`src/rtl/muldiv_unit_pkg.sv`:
```
// Shared datapath types: ALU control codes plus the multiply/divide unit's
// state and operation encodings.
package global_types;

  typedef enum logic [3:0] {
    ADDac, SUBac, ANDac, ORac, XORac, NORac, SLTac, SLLac,
    SRLac, LUIac, MULTUac, DIVUac, MFHIac, MFLOac
  } alu_ctrl_t;

  typedef enum logic [1:0] {IDLE, RUN, DONE} muldiv_state_t;

  typedef enum logic {MD_MULTU, MD_DIVU} muldiv_op_t;

endpackage

```
`src/rtl/muldiv_unit.sv`:
```
// Iterative unsigned MULTU/DIVU engine owning the HI/LO registers.
// Handshake: a start is accepted only outside RUN; busy marks the iteration
// window and done pulses for one cycle on the cycle HI/LO first show a result.
module muldiv_unit
  import global_types::*;
#(
  parameter int WIDTH = 32
) (
  input  logic                 clk,
  input  logic                 rst,
  input  logic                 start,
  input  alu_ctrl_t            alu_ctrl,
  input  logic [WIDTH-1:0]     a,
  input  logic [WIDTH-1:0]     b,
  output logic                 busy,
  output logic                 done,
  output logic [WIDTH-1:0]     hi,
  output logic [WIDTH-1:0]     lo,
  output logic                 div_by_zero,
  output muldiv_state_t        dbg_state
);

  localparam int CW = $clog2(WIDTH);
  localparam logic [CW-1:0] LAST = CW'(WIDTH - 1);

  muldiv_state_t      r_state;
  muldiv_state_t      w_state_nxt;
  muldiv_op_t         r_op;
  logic [CW-1:0]      r_cnt;
  logic [WIDTH-1:0]   r_opnd;
  logic [2*WIDTH:0]   r_acc;
  logic [WIDTH-1:0]   r_hi;
  logic [WIDTH-1:0]   r_lo;
  logic               r_dbz;

  logic               w_is_mul;
  logic               w_is_div;
  logic               w_accept;
  logic               w_zero_start;
  logic [WIDTH:0]     w_sum;
  logic [2*WIDTH:0]   w_shl;
  logic [WIDTH:0]     w_diff;
  logic [2*WIDTH:0]   w_acc_nxt;

  assign w_is_mul     = (alu_ctrl == MULTUac);
  assign w_is_div     = (alu_ctrl == DIVUac);
  assign w_accept     = start && (w_is_mul || (w_is_div && (b != '0)));
  assign w_zero_start = start && w_is_div && (b == '0);

  // Accumulator is {rem/upper (WIDTH+1), lower (WIDTH)}; the extra top bit
  // holds the add carry for MULTU and the subtract borrow for DIVU.
  assign w_sum  = r_acc[2*WIDTH:WIDTH] + (r_acc[0] ? {1'b0, r_opnd} : '0);
  assign w_shl  = {r_acc[2*WIDTH-1:0], 1'b0};
  assign w_diff = w_shl[2*WIDTH:WIDTH] - {1'b0, r_opnd};

  always_comb begin
    w_acc_nxt = r_acc;
    if (r_op == MD_MULTU) begin
      w_acc_nxt = {1'b0, w_sum, r_acc[WIDTH-1:1]};
    end else if (w_diff[WIDTH]) begin
      w_acc_nxt = w_shl;
    end else begin
      w_acc_nxt = {w_diff, w_shl[WIDTH-1:1], 1'b1};
    end
  end

  always_ff @(posedge clk) begin
    if (rst) r_state <= IDLE;
    else     r_state <= w_state_nxt;
  end

  always_comb begin
    w_state_nxt = r_state;
    unique case (r_state)
      IDLE, DONE: begin
        if (w_accept)          w_state_nxt = RUN;
        else if (w_zero_start) w_state_nxt = DONE;
        else                   w_state_nxt = IDLE;
      end
      RUN:     if (r_cnt == LAST) w_state_nxt = DONE;
      default: w_state_nxt = IDLE;
    endcase
  end

  always_comb begin
    busy      = (r_state == RUN);
    done      = (r_state == DONE);
    dbg_state = r_state;
  end

  always_ff @(posedge clk) begin
    if (rst) begin
      r_op   <= MD_MULTU;
      r_cnt  <= '0;
      r_opnd <= '0;
      r_acc  <= '0;
      r_hi   <= '0;
      r_lo   <= '0;
      r_dbz  <= 1'b0;
    end else if (r_state == RUN) begin
      r_acc <= w_acc_nxt;
      if (r_cnt != LAST) begin
        r_cnt <= r_cnt + 1'b1;
      end else begin
        r_hi <= w_acc_nxt[2*WIDTH-1:WIDTH];
        r_lo <= w_acc_nxt[WIDTH-1:0];
      end
    end else if (w_accept) begin
      r_op   <= w_is_mul ? MD_MULTU : MD_DIVU;
      r_opnd <= w_is_mul ? a : b;
      r_acc  <= {{(WIDTH+1){1'b0}}, (w_is_mul ? b : a)};
      r_cnt  <= '0;
      r_dbz  <= 1'b0;
    end else if (w_zero_start) begin
      r_hi  <= a;
      r_lo  <= '1;
      r_dbz <= 1'b1;
    end
  end

  assign hi          = r_hi;
  assign lo          = r_lo;
  assign div_by_zero = r_dbz;

endmodule

```
`config.mk`:
```
export PLATFORM = ihp-sg13g2
export DESIGN_NAME = muldiv_unit
export DESIGN_NICKNAME = d
export VERILOG_FILES = /design/src/rtl/muldiv_unit_pkg.sv /design/src/rtl/muldiv_unit.sv
export SDC_FILE = /design/constraint.sdc
export NUM_CORES = 1
export LEC_CHECK = 0
export BUFFER_PORTS_ARGS = -buffer_cell sg13g2_buf_4
export CORE_ASPECT_RATIO = 1.25
export CORE_MARGIN = 25
export CORE_UTILIZATION = 60
export CTS_CLUSTER_DIAMETER = 150
export CTS_CLUSTER_SIZE = 4
export DETAILED_ROUTE_END_ITERATION = 8
export PLACE_DENSITY = 0.81
export SKIP_LAST_GASP = 1
export SLEW_MARGIN = 20
export SYNTH_ARGS = -nofsm -noshare
export SYNTH_HDL_FRONTEND = slang
export SYNTH_SLANG_ARGS = --single-unit
```
`constraint.sdc`:
```
create_clock -name clk -period 6 [get_ports clk]
set_clock_uncertainty 0.15 [all_clocks]
set_input_delay 0.9 -clock clk [delete_from_list [all_inputs] [get_ports clk]]
set_output_delay 0.9 -clock clk [all_outputs]
set_load 0.05 [all_outputs]
```
==> results of run 1 <==
through the flow:
step	total power, uW	utilization, %	instances	setup slack [ps]
global placement	1880	66.2	2385	2740
CTS	3070	69.7	2444	2780
global route	3170	69.7	2444	2370
finish	3080	69.7	2444	2710
detailed placement	1880	66.2	2385	2670
floorplan	1810	-	2283	3510
registers in the layout, indices dropped and copies added (netlist names):
signal,flops
r_cnt,5
r_opnd,32
r_acc,65
hi,32
dbg_state,2
r_op,1
div_by_zero,1
lo,32
final cells by class:
class                      instances  area (um2)
clock buffer                      49        1500
clock inverter                    10        54.4
fill                            2229       13400
inverter                          87         475
multi-input combinational       1602       15600
sequential                       170        8330
tie                              170        1230
timing repair buffer             356        3590
worst max-delay path by stage:
stage                       endpoint  slack (ps)
final                         hi[24]        2710
after detailed placement      hi[13]        2670
after global placement        hi[18]        2740
after CTS                     hi[26]        2780
after global routing          hi[26]        2370
after floorplan           r_opnd[29]        3510
power breakdown:
part	total (uW)	switching, uW	internal [uW]
logic	318	196	122
clock network	1190	397	797
registers	1560	10.8	1550
total	3080	603	2470
kinds of logic after synthesis:
group | after synthesis | share of synthesized area (%)
flip-flops | 170 | 31.0
AND/OR/NAND/NOR | 903 | 29.2
buffers and inverters | 341 | 10.8
XOR/XNOR | 103 | 5.57
AO/OA/AOI/OAI | 559 | 20.8
multiplexers | 37 | 2.57
other | 1 | 0.0270
metal layers:
layer | wire, um | part of all wire (%)
Metal2 | 33000 | 49
Metal3 | 27600 | 41
Metal4 | 7300 | 11
Metal5 | 110 | 0.16
critical path, delay by kind of cell (launching register included):
family                 cells  cell delay [ps]
flip-flops                 1              190
AO/OA/AOI/OAI              4              580
multiplexers               1              140
buffers and inverters      4              820
AND/OR/NAND/NOR            7             1270
placed cells by master (no fill, tap or decap), types with 2 or more instances in the layout:
| cell | Yosys | layout |
|---|---|---|
| a21o_1 | 27 | 27 |
| a21oi_1 | 300 | 300 |
| a21oi_2 | 3 | 3 |
| a221oi_1 | 58 | 58 |
| a22oi_1 | 44 | 44 |
| and2_1 | 32 | 32 |
| and3_1 | 12 | 12 |
| and4_1 | 10 | 10 |
| buf_1 | 168 | 217 |
| buf_16 | 2 | 16 |
| buf_4 | 24 | 139 |
| buf_8 | 16 | 33 |
| dfrbpq_1 | 170 | 170 |
| inv_1 | 86 | 96 |
| mux2_1 | 36 | 36 |
| nand2_1 | 207 | 207 |
| nand2b_1 | 39 | 39 |
| nand2b_2 | 2 | 2 |
| nand3_1 | 55 | 55 |
| nand3b_1 | 7 | 7 |
| nand4_1 | 25 | 25 |
| nor2_1 | 207 | 207 |
| nor2_2 | 5 | 5 |
| nor2b_1 | 136 | 136 |
| nor2b_2 | 3 | 3 |
| nor3_1 | 98 | 98 |
| nor3_2 | 3 | 3 |
| nor4_1 | 28 | 28 |
| nor4_2 | 6 | 6 |
| o21ai_1 | 127 | 127 |
| or2_1 | 14 | 14 |
| or3_1 | 10 | 10 |
| or4_1 | 3 | 3 |
| tiehi | 1 | 170 |
| xnor2_1 | 75 | 75 |
| xor2_1 | 28 | 28 |
==> results.md, run 1 <==
* Status: finished, violations left
* Failing checks: fanout limit
* # hold bufs at CTS at 0
* Layout cell share with drive strength beyond 1 at 8.67%
* Hold endpoint: r_opnd[6]
* Reg2reg setup slack at ~2700 ps
* ANT nets after route at 0
* Synth Area per Inst at 12.7 um2
* Fin crit period at 3290 ps
* DP Area at 29200 um2
* Grt Metal2 use at 33.3%
* Mapped Area at about 27000 um2
* I/O pin cnt at 140
* Row cnt at between 60 and 70
* Most frequent cell after synthesis: a21oi_1
* Power density over the cells at approximately 100 nW/um2
* I/O Buffers at about 140
* Period utilization at 54.9%
* Drt wl/cell at between 20 and 30 um
* Synth unique cells at 40
* P_leak at about 1 uW
* Area grow syn2layout at 14.7%
* Cells after synthesis at between 2000 and 2500
* Worst Setup SP: r_acc[39]
* Die ar. at roughly 69000 um2
* Metal4 Resource Use GR at a little over 2%
* GRT Residual Overflow at 0
* Die span in y at approximately 290 um
* Layout Cell Area excl Fill at roughly 30000 um2
* Cell Chain, Critical Path: buf_1, nand2b_1, o21ai_1, nand3_1, nand3_1, a221oi_1, buf_1, nor4_2, nor3_1, nor4_2, buf_1, buf_1, nor4_2, mux2_1, a221oi_1, a221oi_1
* Critical Path AT at about 3400 ps
* RSZ-0062 raised after global routing: no
* CP endpoint kind: register
* Vias in the first global route at roughly 15000
* Crit path kind: register to register
* Worst-Margin Slew at around 490 ps
* Largest net degree at the start of global routing at 17
* Initial antenna violation count at 0
* CTS max path bufs at 3
* Post-CTS setup buffer count at 0
* Data required, critical path at about 6100 ps
* Number of max-cap violations at 0
* DRC Markers at 0
* Diode count at 0
* Critical path's slowest cell: nor4_2
* Top cells by area, synth: dfrbpq_1 31%, a21oi_1 10%, nand2_1 5.6%, nor2_1 5.6%, nor2b_1 4.6%
* Synthesis warning total at 1
* # nets final at approximately 2500
* Top post-synthesis cells by count: 300 x a21oi_1, 207 x nand2_1, 207 x nor2_1
* Hold Path Class: register to register
* CTS H-tree lvls at 5
* Critical-path maximum fanout at 8
* GPL Wtd Cong at between 0.5 and 0.6
* TNS Setup at 0 ps
* Worst-path clk slew at 30 ps
* FF+latch count, synth at 170
* Post-synth top area cell: dfrbpq_1
* Worst skew pair latency at ~400 ps
* 1st-iter DRT viols at between 1000 and 1500
* Top Usage Layer GRT: Metal2
* Resize count post-CTS at 0
* Worst VDD drop at around 2.8 mV
* Reg2Reg Capture Point: hi[24]
* Starting Density at between 60% and 70%
* Number of vias per cell at approximately 6.6
* Share of the synthesized area in the top cell type at about 31%
* Worst r2r src: r_acc[39]
* Vias at roughly 16000
* Global-route wire length before repair at roughly 100000 um
* Max-fanout violation count at 1
* Largest stage delay on the critical path at about 440 ps
* WHS at 153 ps
* TritonCTS buffer count at ~50
* Final wirelength at 68100 um
* Sequential area share after synthesis at 31.0%
* Synth Flop Type: dfrbpq_1
* Slew margin rel. at 80.6%
* Worst Hold Path Cells at 2
* Hold_sp: r_opnd[6]
* Grt Metal3 use at 18.4%
* CTS tree: built
* 1st-pass router iterations at 5
* Num tapcells at 0
* # setup viols final at 0
* Final hold vios at 0
* Top cell by count, worst path: buf_1
* Register-to-Register Path Depth at 16
* Root buf cell: buf_8
* HPWL Detailed at between 50000 and 60000 um
* Startpoint types: register
* Placeable Area at 44200 um2
* Die X at between 200 and 250 um
* # clock sinks at 170
* Achievable Freq at slightly above 0.3 GHz
* Total track usage at between 10% and 20%
* Max-slew violations at 0
Note: power is estimated with default switching activity, not from simulation.
==> run 2, diff against run 1 <==
--- a/config.mk
+++ b/config.mk
@@ -5,6 +5,7 @@
 export SDC_FILE = /design/constraint.sdc
 export NUM_CORES = 1
 export LEC_CHECK = 0
+export ABC_AREA = 1
 export BUFFER_PORTS_ARGS = -buffer_cell sg13g2_buf_4
 export CORE_ASPECT_RATIO = 1.25
 export CORE_MARGIN = 25
@@ -12,7 +13,7 @@
 export CTS_CLUSTER_DIAMETER = 150
 export CTS_CLUSTER_SIZE = 4
 export DETAILED_ROUTE_END_ITERATION = 8
-export PLACE_DENSITY = 0.81
+export PLACE_DENSITY = 0.82
 export SKIP_LAST_GASP = 1
 export SLEW_MARGIN = 20
 export SYNTH_ARGS = -nofsm -noshare
==> constraint.sdc (replaced) <==
create_clock -name clk -period 3.25 [get_ports clk]
set_clock_uncertainty 0.15 [all_clocks]
set_input_delay 0.4875 -clock clk [delete_from_list [all_inputs] [get_ports clk]]
set_output_delay 0.4875 -clock clk [all_outputs]
set_load 0.05 [all_outputs]
==> results.md, run 2 <==
* Status: finished, violations left
* Failing checks: fanout limit, setup timing
* Setup ws final at -211 ps (-2920 ps)
* Number of vias per cell at 6.28 (-5.1%)
* Die ar. at 57800 um2 (-16%)
* Critical path's slowest cell: dfrbpq_2
* Worst Hold Path Cells at 2 (unchanged)
* Worst skew pair latency at 380 ps (-20 ps)
* Worst r2r src: r_acc[32]
* Post-synth top area cell: dfrbpq_1
* # clock sinks at 170 (unchanged)
* Placeable Area at 35200 um2 (-20%)
* Global-route wire length before repair at 87100 um (-17%)
* # hold bufs at CTS at 0 (unchanged)
* HPWL Detailed at 44500 um (-20%)
* Reg power frac at 50.0% (-0.8 points)
* Starting Density at 61.6% (+0.88 points)
* FF+latch count, synth at 170 (unchanged)
* Register-to-Register Path Depth at 41 (+25)
* Cells after DPL at 2076 (-13%)
* CTS H-tree lvls at 5 (unchanged)
* ANT nets after route at 0 (unchanged)
* Drt wl/cell at 26.9 um (-3.3%)
* Int Power at 4650 uW (+88%)
* Worst-Margin Slew at 479 ps (-7.57 ps)
* Data required, critical path at 3310 ps (-2770 ps)
* Startpoint types: register
* GRT Residual Overflow at 0 (unchanged)
* Synth unique cells at 34 (-15%)
* Synth Area per Inst at 12.6 um2 (-1.0%)
* Total track usage at 13.0% (about the same)
* TritonCTS buffer count at 49 (unchanged)
* 1st-iter DRT viols at 1359 (-4.2%)
* Reg2reg setup slack at -210 ps (-2920 ps)
* # nets final at 2297 (-8.4%)
* Initial antenna violation count at 0 (unchanged)
* Switching Share at 20.3% (+0.67 points)
* Most frequent cells in the layout: 274 x a21oi_1, 239 x o21ai_1, 227 x buf_1
* Layout cell share with drive strength beyond 1 at 18.2% (+9.5 points)
* NetSw at 1180 uW (+96%)
* Reg2Reg Capture Point: r_acc[0]
* I/O Buffers at 139 (unchanged)
* Worst-path clk slew at 30 ps (about the same)
* Vias in the first global route at 12997 (-14%)
* Leading cell type in the layout, fill and taps excluded: a21oi_1
* GPL Wtd Cong at 0.534 (-2.7%)
* Sequential area share after synthesis at 38.4% (+7.4 points)
* Max-slew violations at 0 (unchanged)
* Top post-synthesis cells by count: 310 x a21oi_1, 239 x o21ai_1, 181 x inv_1
* Fin crit period at 3460 ps (+168 ps)
* Row cnt at 55 (-11%)
* Crit path buf inv count at 4 (unchanged)
* Worst Setup SP: r_acc[32]
* Cells after synthesis at 1726 (-18%)
* Layout Cell Area excl Fill at 28100 um2 (-8.9%)
* Final instance count without filler cells at 2234 (-8.6%)
* Area grow syn2layout at 29.2%
* Number of max-cap violations at 0 (unchanged)
* CTS tree: built
* Max-fanout violation count at 1 (unchanged)
* # setup viols final at 66 (+66)
* Crit path depth at 41 (+25)
* Max FFs per register at 65 (unchanged)
* Mapped Area at 21700 um2 (-19%)
* Fillers at 1486 (-33%)
* Diode count at 0 (unchanged)
* DRC Markers at 0 (unchanged)
* Num tapcells at 0 (unchanged)
* Vias at 14020 (-13%)
* Largest stage delay on the critical path at 210 ps (-230 ps)
* Critical-path maximum fanout at 6 (-2)
* Die span in y at 263 um (-8.3%)
* Slew margin rel. at 80.9% (+0.30 points)
* Die X at 220 um (-8.0%)
* I/O pin cnt at 140 (unchanged)
* Largest net degree at the start of global routing at 17 (unchanged)
* Top cell by count, worst path: nand2_2
* Achievable Freq at 0.289 GHz (-4.8%)
* Most frequent cell after synthesis: a21oi_1
* Top cells by area, synth: dfrbpq_1 38%, a21oi_1 13%, o21ai_1 10%, nand2_1 5.8%, nor2_1 5.6%
* Worst VDD drop at 8.45 mV (+200%)
* Share of the synthesized area in the top cell type at 38.4% (+7.4 points)
* Gate power share at 12.2% (+1.9 points)
* Root buf cell: buf_8
* RSZ-0062 raised after global routing: yes
* Final wirelength at 60200 um (-12%)
* Top reg by flops: r_acc
* Period utilization at 106% (+52 points)
* Final hold vios at 0 (unchanged)
* Clock share of power at 37.7% (-1.1 points)
* Crit path kind: register to register
* CTS max path bufs at 3 (unchanged)
* Power density over the cells at 208 nW/um2 (+110%)
* Critical Path AT at 3530 ps (+150 ps)
* CP endpoint kind: register
* 1st-pass router iterations at 8 (+3)
* Synth Flop Type: dfrbpq_1
* P_leak at 0.650 uW (-35%)
* Top delay family on crit path: simple AND/OR/NAND/NOR gates
* Synthesis warning total at 1 (unchanged)
* DP Area at 25300 um2 (-14%)
* Worst setup path endpoint: r_acc[0]
* Hold Path Class: input pin to register
-- run 2: changes by cell type in the layout (fill, tap and decap cells not counted), sizes merged, moves of 22 or more --
cell	previous run	this run
inv	97	196
mux2	36	0
a21o	27	5
a21oi	303	327
o21ai	127	239
buf	405	436
a221oi	58	1
xnor2	75	22
nand2	207	253
nor2	212	172
nor3	101	48
nor4	34	2
nor2b	139	32
and2	32	5
-- run 2: repair_timing --
action                                  CTS  global route
endpoints found under the setup margin   21            66
gates resized for setup                   1            99
pin swaps                                 4            49
setup buffers                            24            82
-- run 2: kinds of logic (layout without fill, tap and decap cells) --
kind of cell    after synthesis  in the layout  share of synthesized area (%)
flops                       170            170                           38.4
simple gates                608            608                           23.7
other cells                   1            170                         0.0334
buf+inv                     293            632                           8.78
compound gates              617            617                           26.7
xor+xnor                     37             37                           2.47
-- run 2: through the flow --
stage               setup WS, ps  util (%)  setup TNS, ps  hold WS, ps  power, uW
floorplan                    439         -              0          115       3300
global placement            38.1      71.7              0          125       3470
detailed placement         -41.5      71.7           -189          130       3480
CTS                         5.19      76.6              0         97.9       5690
global route                -407      79.6         -21140         76.3       5990
finish                      -211      79.6          -9390          116       5830
-- run 2: layout make-up --
class                   instances  area [um2]  area share, %
multi-input cells            1262       11800           42.1
flip-flops and latches        170        8340           29.7
repair buffers                387        4060           14.5
clock buffers                  49        1500           5.36
tie cells                     170        1230           4.40
inverters                     186        1050           3.73
clock inverters                10        54.4          0.194
-- run 2: how the worst min path moves through the flow --
stage	start	endpoint	slack (ps)
3_5_place_dp	r_cnt[1]	r_cnt[1]	130
6_report	rst	r_acc[60]	120
3_3_place_gp	r_cnt[1]	r_cnt[1]	120
2_1_floorplan	r_cnt[1]	r_cnt[1]	110
4_1_cts	rst	r_acc[62]	100
5_1_grt	rst	r_acc[60]	80
-- run 2: power by group through the flow --
stage	combinational, uW	sequential [uW]	clock [uW]
6_report	713	2920	2200
5_1_grt	769	2920	2300
4_1_cts	578	2920	2200
3_5_place_dp	543	2940	0
3_3_place_gp	534	2940	0
2_1_floorplan	367	2930	0
-- run 2: per-layer routing --
metal	share of wire, %	GRT usage (%)	up-vias	wire length [um]
Metal5	0.21	0	-	127
Metal3	42	20.3	1005	25400
Metal4	11	1.45	23	6890
Metal2	46	31.4	6264	27700
Metal1	-	-	6728	-
==> run 3, diff against run 2 <==
--- a/config.mk
+++ b/config.mk
@@ -13,6 +13,7 @@
 export CTS_CLUSTER_DIAMETER = 150
 export CTS_CLUSTER_SIZE = 4
 export DETAILED_ROUTE_END_ITERATION = 8
+export MAX_ROUTING_LAYER = Metal4
 export PLACE_DENSITY = 0.82
 export SKIP_LAST_GASP = 1
 export SLEW_MARGIN = 20
==> results.md, run 3 (synthesis results as in run 2) <==
* Drt wl/cell at 26.9 um (-0.29%)
* Worst Setup SP: r_acc[32]
* Critical-path maximum fanout at 5 (-1)
* Num tapcells at 0 (unchanged)
* Max-fanout violation count at 1 (unchanged)
* Fin crit period at 3500 ps (+35.1 ps)
* Total track usage at 17.9% (+5.0 points)
* Worst VDD drop at 11.2 mV (+33%)
* Worst r2r src: r_acc[32]
* 1st-iter DRT viols at 1406 (+3.5%)
* GPL Wtd Cong at 0.665 (+24%)
* Root buf cell: buf_8
* Vias in the first global route at 13061 (+0.49%)
* Worst-path clk slew at 30 ps (about the same)
* RSZ-0062 raised after global routing: yes
* Placeable Area at 35200 um2 (unchanged)
* Vias at 14054 (+0.24%)
* Top reg by flops: r_acc
* Leading cell type in the layout, fill and taps excluded: a21oi_1
* Hold Path Class: input pin to register
* Top delay family on crit path: simple AND/OR/NAND/NOR gates
* NetSw at 1190 uW (+0.64%)
* Routed Metal3 length at 25600 um (+0.61%)
* GRT Residual Overflow at 0 (unchanged)
* Fillers at 1480 (-0.40%)
* Power density over the cells at 208 nW/um2 (about the same)
* Initial antenna violation count at 0 (unchanged)
* I/O Buffers at 139 (unchanged)
* Worst setup path endpoint: r_acc[32]
* Final instance count without filler cells at 2244 (+0.45%)
* Reg2Reg Capture Point: r_acc[32]
* Metal2 Wirelength at 27600 um (-0.48%)
* I/O pin cnt at 140 (unchanged)
* Starting Density at 61.6% (unchanged)
* Most frequent cells in the layout: 275 x a21oi_1, 239 x o21ai_1, 233 x buf_1
* Int Power at 4670 uW (+0.35%)
* DRC Markers at 0 (unchanged)
* # nets final at 2307 (+0.44%)
* Failing checks: fanout limit, setup timing
* Switching Share at 20.3% (+0.046 points)
* Critical path's slowest cell: o21ai_1
* TritonCTS buffer count at 49 (unchanged)
* Crit path depth at 41 (unchanged)
* Max FFs per register at 65 (unchanged)
* Gate power share at 12.6% (+0.4 points)
* Diode count at 0 (unchanged)
* P_leak at 0.646 uW (-0.71%)
* Reg power frac at 49.8% (-0.2 points)
* Max-slew violations at 0 (unchanged)
* Area grow syn2layout at 29.6%
* Global-route wire length before repair at 87400 um (+0.42%)
* Period utilization at 108% (+1.1 points)
* Die ar. at 57800 um2 (unchanged)
* Slew margin rel. at 78.0% (-2.9 points)
* Die X at 220 um (unchanged)
* Setup ws final at -246 ps (-35.1 ps)
* Final wirelength at 60300 um (+0.16%)
* Cells after DPL at 2076 (unchanged)
* Worst skew pair latency at 380 ps (about the same)
* Reg2reg setup slack at -250 ps (-40 ps)
* # setup viols final at 64 (-3.0%)
* Crit path buf inv count at 3 (-1)
* Crit path kind: register to register
* HPWL Detailed at 44500 um (unchanged)
* ANT nets after route at 0 (unchanged)
* Clock share of power at 37.6% (about the same)
* CTS H-tree lvls at 5 (unchanged)
* Achievable Freq at 0.286 GHz (-1.0%)
* 1st-pass router iterations at 5 (-3)
* Worst-Margin Slew at 551 ps (+72.8 ps)
* Startpoint types: register
* Largest net degree at the start of global routing at 17 (unchanged)
* Row cnt at 55 (unchanged)
* Critical Path AT at 3580 ps (+50 ps)
* CP endpoint kind: register
* Die span in y at 263 um (unchanged)
* Final hold vios at 0 (unchanged)
* CTS max path bufs at 3 (unchanged)
* TNS Setup at -6670 ps (+2720 ps)
* Data required, critical path at 3340 ps (+30 ps)
* Register-to-Register Path Depth at 41 (unchanged)
* WL Metal4 at 7100 um (+2.9%)
* Largest stage delay on the critical path at 210 ps (about the same)
* Number of max-cap violations at 0 (unchanged)
* # clock sinks at 170 (unchanged)
* Layout cell share with drive strength beyond 1 at 18.4% (+0.19 points)
* WHS at 120 ps (+4.69 ps)
* Status: finished, violations left
* CTS tree: built
* # hold bufs at CTS at 0 (unchanged)
* Top cell by count, worst path: nand2_2
* Number of vias per cell at 6.26 (-0.20%)
## run 3: changes by cell type in the layout (fill, tap and decap cells not counted), sizes merged
cell,previous run,this run
buf,436,446
## run 3: layer usage
metal | vias to the layer above | track usage (%) | share of wire, %
Metal1 | 6748 | - | -
Metal2 | 6325 | 31.2 | 46
Metal3 | 981 | 20.3 | 42
Metal4 | 0 | 1.69 | 12
Metal5 | - | - | 0
## run 3: worst min path at each step
stage,to,from,cells after the start
4_1_cts,r_acc[62],rst,2
6_report,r_acc[60],rst,2
2_1_floorplan,r_cnt[1],r_cnt[1],2
3_3_place_gp,r_cnt[1],r_cnt[1],2
5_1_grt,r_acc[60],rst,2
3_5_place_dp,r_cnt[1],r_cnt[1],2
## run 3: area by class of cell
cell class	instances	area, um2	area share (%)
Timing Repair Buffer	397	4150	14.7
Multi-Input combinational cell	1262	11800	42.0
Tie cell	170	1230	4.38
Sequential cell	170	8340	29.6
Clock buffer	49	1500	5.34
Clock inverter	10	54.4	0.193
Inverter	186	1040	3.69
## run 3: repair_timing
action                     4_1_cts  5_1_grt
setup endpoints to repair       21       66
setup buffers                   24       92
hold endpoints to repair         0        0
resized for setup                1      105
pin swaps                        4       52
## run 3: metrics by stage
step,setup slack (ps),util (%),instance area [um2],total power (uW)
final,-246,79.9,28100,5860
after CTS,5.19,76.6,27000,5690
after global routing,-413,79.9,28100,6010
after floorplan,439,-,22900,3300
after detailed placement,-41.5,71.7,25300,3480
after global placement,38.1,71.7,25300,3470
## run 3: power groups by stage
stage / clock, uW / sequential, uW / combinational, uW
CTS: 2200 / 2920 / 578
detailed placement: 0 / 2940 / 543
finish: 2200 / 2920 / 736
floorplan: 0 / 2930 / 367
global placement: 0 / 2940 / 534
global route: 2300 / 2920 / 793
